$ cat src/rtl/hazard_unit_mc.sv
// Hazard/forwarding unit for the 5-stage ARM pipe; optional HAZARD_PERF_EN adds saturating perf counters.
// Latency: forwarding/stall/flush combinational, mem-stall FSM holds all stages MEM_LAT-1 cycles per M access.
module hazard_unit_mc #(
    parameter int REG_ADDR_W = 4,
    parameter int NUM_SRC    = 2,
    parameter int MEM_LAT    = 1
) (
    input  logic                          clk,
    input  logic                          reset,
    input  logic [NUM_SRC*REG_ADDR_W-1:0] RA_D,
    input  logic [NUM_SRC*REG_ADDR_W-1:0] RA_E,
    input  logic [REG_ADDR_W-1:0]         WA_E,
    input  logic [REG_ADDR_W-1:0]         WA_M,
    input  logic [REG_ADDR_W-1:0]         WA_W,
    input  logic                          RegWriteE,
    input  logic                          RegWriteM,
    input  logic                          RegWriteW,
    input  logic                          MemtoRegE,
    input  logic                          MemReqM,
    input  logic                          PCSrcD,
    input  logic                          PCSrcE,
    input  logic                          PCSrcM,
    input  logic                          PCSrcW,
    input  logic                          BranchTakenE,
    output logic [2*NUM_SRC-1:0]          ForwardE,
    output logic                          StallF,
    output logic                          StallD,
    output logic                          StallE,
    output logic                          StallM,
    output logic                          FlushD,
    output logic                          FlushE,
    output logic                          FlushW
`ifdef HAZARD_PERF_EN
    ,
    output logic [31:0]                   PerfLdStall,
    output logic [31:0]                   PerfMemStall,
    output logic [31:0]                   PerfFlush
`endif
);

    localparam logic [REG_ADDR_W-1:0] R15 = '1;
    localparam int CNT_W = (MEM_LAT > 3) ? $clog2(MEM_LAT - 2) : 1;
    localparam logic [CNT_W-1:0] CNT_INIT = CNT_W'((MEM_LAT >= 3) ? (MEM_LAT - 3) : 0);

    typedef enum logic [1:0] {ST_IDLE, ST_WAIT, ST_DONE} state_t;

    state_t             state_q, state_nxt;
    logic [CNT_W-1:0]   cnt_q, cnt_nxt;
    logic               mem_busy;
    logic               mem_stall;
    logic               ld_match;
    logic               ldr_stall;
    logic               pc_pend;
    logic [2*NUM_SRC-1:0] fwd;

    // PC reads never forward: R15 comes from the fetch path, not the result buses.
    always_comb begin
        fwd = '0;
        for (int i = 0; i < NUM_SRC; i++) begin
            if (RA_E[i*REG_ADDR_W +: REG_ADDR_W] != R15) begin
                if (RegWriteM && RA_E[i*REG_ADDR_W +: REG_ADDR_W] == WA_M)
                    fwd[2*i +: 2] = 2'b10;
                else if (RegWriteW && RA_E[i*REG_ADDR_W +: REG_ADDR_W] == WA_W)
                    fwd[2*i +: 2] = 2'b01;
            end
        end
    end

    always_comb begin
        ld_match = 1'b0;
        for (int i = 0; i < NUM_SRC; i++) begin
            if (RA_D[i*REG_ADDR_W +: REG_ADDR_W] == WA_E && WA_E != R15)
                ld_match = 1'b1;
        end
    end

    assign ldr_stall = MemtoRegE & RegWriteE & ld_match;
    assign pc_pend   = PCSrcD | PCSrcE | PCSrcM;

    always_ff @(posedge clk) begin
        if (reset) begin
            state_q <= ST_IDLE;
            cnt_q   <= '0;
        end else begin
            state_q <= state_nxt;
            cnt_q   <= cnt_nxt;
        end
    end

    // DONE always returns to IDLE so the same M instruction cannot retrigger.
    always_comb begin
        state_nxt = state_q;
        cnt_nxt   = cnt_q;
        mem_busy  = 1'b0;
        case (state_q)
            ST_IDLE: begin
                if (MemReqM && MEM_LAT > 1) begin
                    mem_busy = 1'b1;
                    if (MEM_LAT == 2) begin
                        state_nxt = ST_DONE;
                    end else begin
                        state_nxt = ST_WAIT;
                        cnt_nxt   = CNT_INIT;
                    end
                end
            end
            ST_WAIT: begin
                mem_busy = 1'b1;
                if (cnt_q == '0)
                    state_nxt = ST_DONE;
                else
                    cnt_nxt = cnt_q - 1'b1;
            end
            ST_DONE:  state_nxt = ST_IDLE;
            default:  state_nxt = ST_IDLE;
        endcase
    end

    assign mem_stall = mem_busy & ~reset;

    always_comb begin
        ForwardE = fwd;
        StallF   = 1'b0;
        StallD   = 1'b0;
        StallE   = 1'b0;
        StallM   = 1'b0;
        FlushD   = 1'b0;
        FlushE   = 1'b0;
        FlushW   = 1'b0;
        if (reset) begin
            ForwardE = '0;
            FlushD   = 1'b1;
            FlushE   = 1'b1;
            FlushW   = 1'b1;
        end else if (mem_stall) begin
            // Frozen E re-presents BranchTakenE in DONE, so no flush here.
            StallF = 1'b1;
            StallD = 1'b1;
            StallE = 1'b1;
            StallM = 1'b1;
            FlushW = 1'b1;
        end else begin
            StallF = ldr_stall | pc_pend;
            StallD = ldr_stall;
            FlushD = pc_pend | PCSrcW | BranchTakenE;
            FlushE = ldr_stall | BranchTakenE;
        end
    end

`ifdef HAZARD_PERF_EN
    always_ff @(posedge clk) begin
        if (reset) begin
            PerfLdStall  <= '0;
            PerfMemStall <= '0;
            PerfFlush    <= '0;
        end else begin
            if (ldr_stall && !mem_stall && !(&PerfLdStall))
                PerfLdStall <= PerfLdStall + 32'd1;
            if (mem_stall && !(&PerfMemStall))
                PerfMemStall <= PerfMemStall + 32'd1;
            if (FlushD && !(&PerfFlush))
                PerfFlush <= PerfFlush + 32'd1;
        end
    end
`endif

endmodule

$ cat config.mk
export PLATFORM = asap7
export DESIGN_NAME = hazard_unit_mc
export DESIGN_NICKNAME = d
export VERILOG_FILES = /design/src/rtl/hazard_unit_mc.sv
export SDC_FILE = /design/constraint.sdc
export NUM_CORES = 1
export LEC_CHECK = 0
export BUFFER_PORTS_ARGS = -buffer_cell BUFx2_ASAP7_75t_R
export CAP_MARGIN = 20
export CELL_PAD_IN_SITES_DETAIL_PLACEMENT = 0
export CELL_PAD_IN_SITES_GLOBAL_PLACEMENT = 1
export CORE_MARGIN = 1.5
export CORE_UTILIZATION = 27
export CORNER = BC
export DETAILED_ROUTE_END_ITERATION = 8
export PLACE_DENSITY_LB_ADDON = 0.1
export SLEW_MARGIN = 20
export SYNTH_ARGS = -nofsm -noshare
export SYNTH_HDL_FRONTEND = slang
export SYNTH_SLANG_ARGS = --single-unit
$ cat constraint.sdc
# times in ps, capacitances in fF
create_clock -name clk -period 130 [get_ports clk]
set_input_delay 13 -clock clk [delete_from_list [all_inputs] [get_ports clk]]
set_output_delay 13 -clock clk [all_outputs]
set_load 2 [all_outputs]
Yosys cells after proc, flatten, opt, wreduce, memory -nomap -nowiden
Cells that the tools add are included.

cells by class
  $add $sub $neg = 1
  equality and inequality tests = 11
  multiplexer cells = 24
  bitwise operators = 11
  reduce and logical (&&, ||, !) cells = 8

operators by type and width
  cell                                           count
  == test 4 bit                                  6
  two-way mux 1 bit                              17
  != test 4 bit, second input constant           3
  two-way mux 2 bit                              5
  logical AND 1 bit                              6
  bitwise OR 1 bit                               6
  two-way mux 4 bit                              1
  one-hot mux 2 bit (2 select lines)             1
  AND 1 bit                                      3
  == test 2 x 1 -> 1 bit, second input constant  1
  logical NOT 2 bit                              1
  != test 2 bit, second input constant           1
  inverter 1 bit                                 2
  AND reduction 2 bit                            1
  subtractor 1 bit, second input constant        1

storage, ports and cells
  bits in registers = 3
  input port bits = 40
  output and inout port bits = 11
  word-level logic and storage cells = 57

Longest topological paths before layout
Gate-level depths: netlist of the first run.

  word-level depth = 8
  mapped depth = 4

Least setup slack after synthesis of the first run
Ideal clock, no wire load.

  path type = input-to-output
  start = in RA_D[6]
  end = out FlushE
  arrival time = 97.0 ps
  required time = 117.0 ps
  slack = 20.0 ps
  cell stages on the path = 4
  path through = XNOR2x2 > AND4x1 > OA211x2 > OR3x2

on the way
  longest elaborated chain between the ends = 7

RTL lines
  element             RTL line  RTL
  start: declaration  10        input logic [NUM_SRC*REG_ADDR_W-1:0] RA_D,
  == test 4 bit       72        if (RA_D[i*REG_ADDR_W +: REG_ADDR_W] == WA_E && WA_E != R15)
  logical AND 1 bit   72
  two-way mux 1 bit   72
  AND 1 bit           77        assign ldr_stall = MemtoRegE & RegWriteE & ld_match;
  bitwise OR 1 bit    146       FlushE = ldr_stall | BranchTakenE;
  two-way mux 1 bit   135       end else if (mem_stall) begin
  two-way mux 1 bit   130       if (reset) begin
  end: declaration    31        output logic FlushE,

No other way between the ends.

Worst setup path in the final report of the first run
  start = in WA_E[1]
  end = out FlushE

on the way
  longest elaborated chain between the ends = 8
  elaborated cells between the ends (all ways) = 11
  classes of those cells = eq/ne (3); mux (4); bitwise (2); reduce/logical (2)

RTL lines
  element                                                RTL line  RTL
  start: declaration                                     12        input logic [REG_ADDR_W-1:0] WA_E,
  == test 4 bit / != test 4 bit (equally long branches)  72
  logical AND 1 bit                                      72
  two-way mux 1 bit                                      72
  two-way mux 1 bit (*)                                  72
  AND 1 bit (*)                                          77
  bitwise OR 1 bit (*)                                   146
  two-way mux 1 bit (*)                                  135
  two-way mux 1 bit (*)                                  130

Mark *: on every way between the ends. The rest lies on a longest branch, timed or not.

==> metrics.md, run 1 <==
| Metric | Value |
|---|---|
| Unrepaired setup endpoints after global routing | `yes` |
| Hold buffer count at cts | `0` |
| Worst Slack Setup Final | `-4.33 ps` |
| Die width | `8.02 um` |
| Drt total wl | `234 um` |
| Failing checks | `negative setup slack` |
| Worst-margin pin slew | `19.1 ps` |
| IO Port Bufs | `47` |
| Final slew viol count | `0` |
| Die Span Y | `8.02 um` |
| Final Hold Viols | `0` |
| GR Util All Layers | `3.99%` |
| Pwr Density | `9620 mW/mm2` |
| Hold path startpoint | `BranchTakenE` |
| Commonest non-fill, non-tap cell in the layout | `BUFx3` |
| Simple-gate area share of the yosys netlist | `33.9%` |
| F_max | `7440 MHz` |
| Routability Congestion | `0.511` |
| CP startpoint kind | `primary input` |
| XOR/XNOR share of the synthesized area | `51.9%` |
| Compound-cell area share of the yosys netlist | `6.65%` |
| Main combinational cell family by area after synthesis | `XOR/XNOR gates` |
| Peak supply drop | `3460 uV` |
| YS warnings | `1` |
| Avg WL per Cell | `1.56 um` |
| Outcome | `complete, but fails checks` |
| Sequential cell area fraction in the yosys report | `0%` |
| Mean Syn Cell Area | `0.119 um2` |
| Grt total ovfl | `0` |
| DR vias | `761` |
| Area Overhead vs Synth | `112%` |
| Most frequent cells in the layout | `BUFx3 (25), BUFx2 (18), XNOR2x2 (14), XOR2x2 (8), BUFx12f (8)` |
| Adder-cell share of the synthesized area | `0%` |
| Cells after Synth | `57` |
| Vias in the first global route | `764` |
| CLK BUF | `0` |
| I/O Pins | `51` |
| Finish-stage setup viols | `5` |
| Largest net degree at the start of global routing | `6` |
| Power Total | `139 uW` |
| Starting DRT DRC Count | `11` |
| Post-DRT Antenna Nets | `0` |
| Mapped cell area | `6.79 um2` |
| Initial core utilization | `28.1%` |
| DRC | `0` |
| Leak | `0.0113 uW` |
| Yosys cell types | `19` |
| Worst setup EP type | `output port` |
| Worst Path Required | `117 ps` |
| Kind of critical path | `in2out` |
| Cells after DPL | `145` |
| Pre-antenna DRT Iters | `2` |
| Share of layout cells above drive strength 1 | `79.8%` |
| Seq cells | `0` |
| Total core area | `24.1 um2` |
| CP Data Arrival Time | `121 ps` |
| Minimum clock period | `134 ps` |
| First-pass GRT wire length | `352 um` |
| Final TNS setup | `-8.97 ps` |
| Antenna cells | `0` |
| Slew HR | `94.0%` |
| HPWL Detailed | `203 um` |
| Max-cap violations | `0` |
| Period utilisation layout | `103%` |
| Vias/cell | `5.07` |
| Final Instance Count excl. Fillers | `150` |
| Crit-path max FO | `3` |
| Num rows | `18` |
| Die Area | `64.3 um2` |
| Hold/Removal Path Class | `in2out` |
| Final Util | `59.7%` |
| Worst setup path start | `WA_E[1]` |
| Area taken by flip-flops and latches | `0 um2` |
| Fin nets | `156` |
## worst max-delay path, cell delays in order
cell	delay, ps
BUFx12f	10
XNOR2x2	23
AND4x1	12
OA211x2	24
OR3x2	24
BUFx3	14
## cells by family after synthesis
kind of cell,after synthesis
and+or+nand+nor,22
other,1
xor gates and xnor gates,22
buffers and inverters,8
AOI/OAI and AO/OA,4
## per-layer routing
layer  routed length [um]  GRT usage, %  vias up
M5                     27          2.71        0
M7                      0             0        -
M1                      -             -      313
M3                    101          7.64       53
M2                     80          7.56      367
M4                     23          1.67       28
M6                      0             0        0
## synth_stat cells, drive strengths merged
library cell	instances	area, um2
XNOR2	14	2.25
XOR2	8	1.28
AND4	5	0.525
INV	5	0.248
OR3	4	0.365
BUF	3	0.219
OA211	3	0.350
AND2	2	0.175
AND3	2	0.175
AND5	2	0.233
NAND3	2	0.321
NOR2	2	0.175
OR5	2	0.233
OA21	1	0.102
OR4	1	0.102
TIELO	1	0.0437
## report_power, final
| group | switching [uW] | internal, uW | total, uW |
|---|---|---|---|
| registers | 0 | 0 | 0 |
| logic | 37.7 | 101 | 139 |
| clock network | 0 | 0 | 0 |
## final cells by class
| type | instances | area, um2 |
|---|---|---|
| Fill cell | 140 | 9.74 |
| Tap cell | 36 | 1.05 |
| Multi-Input combinational cell | 48 | 6.28 |
| Inverter | 5 | 0.248 |
| Timing Repair Buffer | 59 | 6.74 |
| Tie cell | 2 | 0.0875 |
## path summary, 6_finish.rpt
| check | depth (start not counted) | end | slack (ps) |
|---|---|---|---|
| setup / recovery | 6 | FlushE | -4 |
| hold / removal | 3 | FlushE | 61 |
## through the flow
stage | hold slack (ps) | cell area, um2 | setup WS (ps)
floorplan | 36.9 | 6.84 | 20.0
global placement | 60.9 | 11.7 | -11.7
CTS | 61.1 | 13.7 | -4.17
detailed placement | 61.0 | 11.7 | -11.7
global route | 61.4 | 14.4 | -6.36
finish | 60.6 | 14.4 | -4.33
## what timing repair did
item / 4_1_cts / 5_1_grt
resized for setup: 58 / 8
pin swaps: 22 / 14
endpoints found under the setup margin: 7 / 7
endpoints found under the hold margin: 0 / 0
setup buffers: 2 / 3
(Power assumes the default switching activity.)
==> run 2: changes to the inputs <==
BUFFER_PORTS_ARGS = default   (was -buffer_cell BUFx2_ASAP7_75t_R)
CORE_UTILIZATION = 40   (was 27)
DONT_BUFFER_PORTS = 1   (was default)
clock period = 138 ps   (was 130 ps; I/O delays follow)
==> run 2 against run 1 <==
Core utilization down 12 points. Design area down 48%. Via count down 33%. Clock-buffer cell count unchanged. Non-clock buffer count down 59. First-iteration DRC count down 55%. Critical path depth down 2. Highest routed layer unchanged. Power down 61%. Combinational power down 61%. The run now ends clean. Cell count down 45%. Global-route usage up 0.21 points. Die area down 21%.
==> metrics.md, run 2 (same netlist as run 1, synthesis figures left out) <==
| Metric | Value |
|---|---|
| Slew HR | `94.3%` |
| Worst Hold Path Cells | `0` |
| Hold buffer count at cts | `0` |
| Vias/cell | `6.11` |
| DR vias | `507` |
| Total core area | `15.5 um2` |
| Worst-margin pin slew | `18.1 ps` |
| Unrepaired setup endpoints after global routing | `no` |
| CP Data Arrival Time | `100 ps` |
| Fin nets | `97` |
| Peak supply drop | `1080 uV` |
| Minimum clock period | `114 ps` |
| Grt total ovfl | `0` |
| Post-CTS Setup Repair Bufs | `0` |
| Die width | `7.12 um` |
| GR Util All Layers | `4.20%` |
| Hold/Removal Path Class | `in2out` |
| Pre-antenna DRT Iters | `2` |
| Area taken by multi-input logic gates | `6.28 um2` |
| Routability Congestion | `0.544` |
| First-pass GRT wire length | `275 um` |
| Worst Path Required | `124 ps` |
| Final Hold Viols | `0` |
| Kind of critical path | `in2out` |
| Leak | `0.00552 uW` |
| Avg WL per Cell | `2.20 um` |
| Post-DRT Antenna Nets | `0` |
| Area taken by flip-flops and latches | `0 um2` |
| Crit-path max FO | `3` |
| Min Hold Slack | `27.7 ps` |
| Die Span Y | `7.12 um` |
| IO Port Bufs | `0` |
| I/O Pins | `51` |
| Die Area | `50.7 um2` |
| Cts repair resizes | `0` |
| Most frequent cells in the layout | `XNOR2x2 (14), XOR2x2 (8), AND4x1 (4)` |
| Max-cap violations | `0` |
| Outcome | `complete, no violations` |
| Hold path startpoint | `reset` |
| HPWL Detailed | `176 um` |
| Power Total | `54.1 uW` |
| Num rows | `14` |
| Vias in the first global route | `567` |
| F_max | `8760 MHz` |
| Commonest non-fill, non-tap cell in the layout | `XNOR2x2` |
| Seq cells | `0` |
| Largest net degree at the start of global routing | `7` |
| Pwr Density | `7270 mW/mm2` |
| Finish-stage setup viols | `0` |
| CP startpoint kind | `primary input` |
| Hold endpoint | `FlushW` |
| Area Overhead vs Synth | `9.45%` |
| Share of layout cells above drive strength 1 | `58.2%` |
| Filler cells | `85` |
| Final slew viol count | `0` |
| Starting DRT DRC Count | `5` |
| Cells after DPL | `83` |
| CLK BUF | `0` |
| Antenna cells | `0` |
| Worst setup EP type | `output port` |
| Period utilisation layout | `82.7%` |
| Drt total wl | `183 um` |
| Final TNS setup | `0 ps` |
| Initial core utilization | `43.8%` |
| Final Instance Count excl. Fillers | `83` |
| DRC | `0` |
-- run 2: changes by cell type in the layout (fill, tap and decap cells not counted) --
cell	previous run	this run
BUFx6f	7	0
BUFx3	25	0
BUFx2	18	0
BUFx12f	8	0
BUFx4f	1	0
-- run 2: worst max-delay path: stages --
cell and delay (ps):
AND4x2 24, INVx1 5, OA211x2 29, OR3x2 27
-- run 2: how the worst max path moves through the flow --
| stage | end | start | depth (start not counted) |
|---|---|---|---|
| global route | FlushE | RA_D[2] | 4 |
| finish | FlushE | WA_E[1] | 4 |
| global placement | FlushE | WA_E[1] | 4 |
| floorplan | FlushE | RA_D[6] | 4 |
| CTS | FlushE | WA_E[1] | 4 |
| detailed placement | FlushE | RA_D[2] | 4 |
-- run 2: through the flow --
step | utilization (%) | area (um2) | setup WS (ps)
6_report | 47.9 | 7.44 | 23.9
3_5_place_dp | 47.9 | 7.44 | 23.6
5_1_grt | 47.9 | 7.44 | 21.8
3_3_place_gp | 47.9 | 7.44 | 24.0
2_1_floorplan | - | 6.84 | 26.4
4_1_cts | 47.9 | 7.44 | 23.5
-- run 2: cell type report --
class / count / area share (%)
inverters: 5 / 3.33
tie cells: 2 / 1.18
multi-input cells: 48 / 84.5
well taps: 28 / 11.0
-- run 2: routing by layer --
layer | track usage, % | wire (um)
M4 | 4.00 | 36
M2 | 6.41 | 51
M5 | 4.15 | 36
M3 | 6.70 | 59
M7 | 0 | 0
M6 | 0 | 0
-- run 2: power breakdown --
part	total, uW	internal (uW)	switching (uW)
Sequential	0	0	0
Clock	0	0	0
Combinational	54.1	41.7	12.4
==> run 3: changes to the inputs <==
clock period = 100 ps   (was 138 ps; I/O delays follow)
==> run 3 against run 2 <==
Power rose by 38%. The flow now finishes with violations (negative setup slack). Largest cell class unchanged. Via count is 0.59% lower. Critical path depth did not move.
==> metrics.md, run 3 (same netlist as run 1, synthesis figures left out) <==
| Metric | Value |
|---|---|
| Outcome | `complete, but fails checks` |
| Failing checks | `negative setup slack` |
| Starting DRT DRC Count | `4` |
| Final slew viol count | `0` |
| Crit-path max FO | `3` |
| Seq cells | `0` |
| Max-cap violations | `0` |
| First-pass GRT wire length | `269 um` |
| Initial core utilization | `43.8%` |
| Largest net degree at the start of global routing | `7` |
| Die Span Y | `7.12 um` |
| Worst Hold Path Cells | `0` |
| Routing usage on M4 | `3.83%` |
| Worst Path Required | `90 ps` |
| Dpl cell area | `7.44 um2` |
| Leak | `0.00552 uW` |
| Drt total wl | `181 um` |
| I/O Pins | `51` |
| Finish-stage setup viols | `7` |
| Filler cells | `92` |
| Grt total ovfl | `0` |
| Vias in the first global route | `546` |
| Area Overhead vs Synth | `9.45%` |
| Post-CTS Setup Repair Bufs | `0` |
| Die width | `7.12 um` |
| Avg WL per Cell | `2.18 um` |
| Worst Slack Setup Final | `-5.52 ps` |
| Area taken by flip-flops and latches | `0 um2` |
| CP startpoint kind | `primary input` |
| Commonest non-fill, non-tap cell in the layout | `XNOR2x2` |
| Unrepaired setup endpoints after global routing | `yes` |
| Post-DRT Antenna Nets | `0` |
| Num rows | `14` |
| Kind of critical path | `in2out` |
| Power Total | `74.9 uW` |
| Grt M2 use | `7.20%` |
| Minimum clock period | `106 ps` |
| Antenna cells | `0` |
| Worst setup EP type | `output port` |
| GR Util All Layers | `4.17%` |
| Total core area | `15.5 um2` |
| Final Hold Viols | `0` |
| Peak supply drop | `1520 uV` |
| Pre-antenna DRT Iters | `2` |
| IO Port Bufs | `0` |
| Fin nets | `97` |
| Post-Layout Inst Area | `7.44 um2` |
| Final TNS setup | `-19.8 ps` |
| Vias/cell | `6.07` |
| Most frequent cells in the layout | `XNOR2x2 (14), XOR2x2 (8), AND4x1 (4)` |
| CP Data Arrival Time | `96 ps` |
| Hold/Removal Path Class | `in2out` |
| DRC | `0` |
| F_max | `9480 MHz` |
| Pwr Density | `10100 mW/mm2` |
| Busiest grt layer | `M2` |
| Die Area | `50.7 um2` |
| Area taken by multi-input logic gates | `6.28 um2` |
| M3 Track Usage GR | `6.38%` |
| Worst-margin pin slew | `18.8 ps` |
| Slew HR | `94.1%` |
| Final Util | `47.9%` |
| Routability Congestion | `0.520` |
| DR vias | `504` |
| Share of layout cells above drive strength 1 | `58.2%` |
| CLK BUF | `0` |
| Period utilisation layout | `106%` |
run 3: worst max-delay path, stage by stage:
cell and delay, ps:
XNOR2x2 22, AND4x1 12, OA211x2 24, OR3x2 26
run 3: per-layer routing:
metal | wire length, um | vias to the layer above
M3 | 56 | 58
M5 | 31 | 0
M4 | 40 | 23
M2 | 53 | 228
M1 | - | 195
M7 | 0 | -
M6 | 0 | 0
run 3: worst paths after layout:
check | start | endpoint | slack [ps]
worst min-delay path | reset | FlushW | 20
worst max-delay path | RA_D[6] | FlushE | -6
run 3: layout make-up:
class	count	share of cell area [%]
multi-input cells	48	84.5
inverters	5	3.33
well taps	28	11.0
tie cells	2	1.18
run 3: power breakdown:
| part | internal (uW) | switching [uW] | leakage [uW] |
|---|---|---|---|
| Combinational | 57.5 | 17.4 | 0.00552 |
| Sequential | 0 | 0 | 0 |
| Clock | 0 | 0 | 0 |
run 3: repair_timing:
item	in CTS	in global routing
resized for setup	0	0
endpoints found under the hold margin	0	0
hold buffers	0	0
endpoints found under the setup margin	7	7
run 3: per-stage QoR:
| step | cells | setup WS [ps] | hold WS (ps) |
|---|---|---|---|
| global placement | 83 | -5.31 | 20.1 |
| global route | 83 | -7.60 | 20.1 |
| floorplan | 58 | -2.92 | 31.3 |
| finish | 83 | -5.52 | 20.1 |
| CTS | 83 | -5.78 | 20.1 |
| detailed placement | 83 | -5.78 | 20.1 |
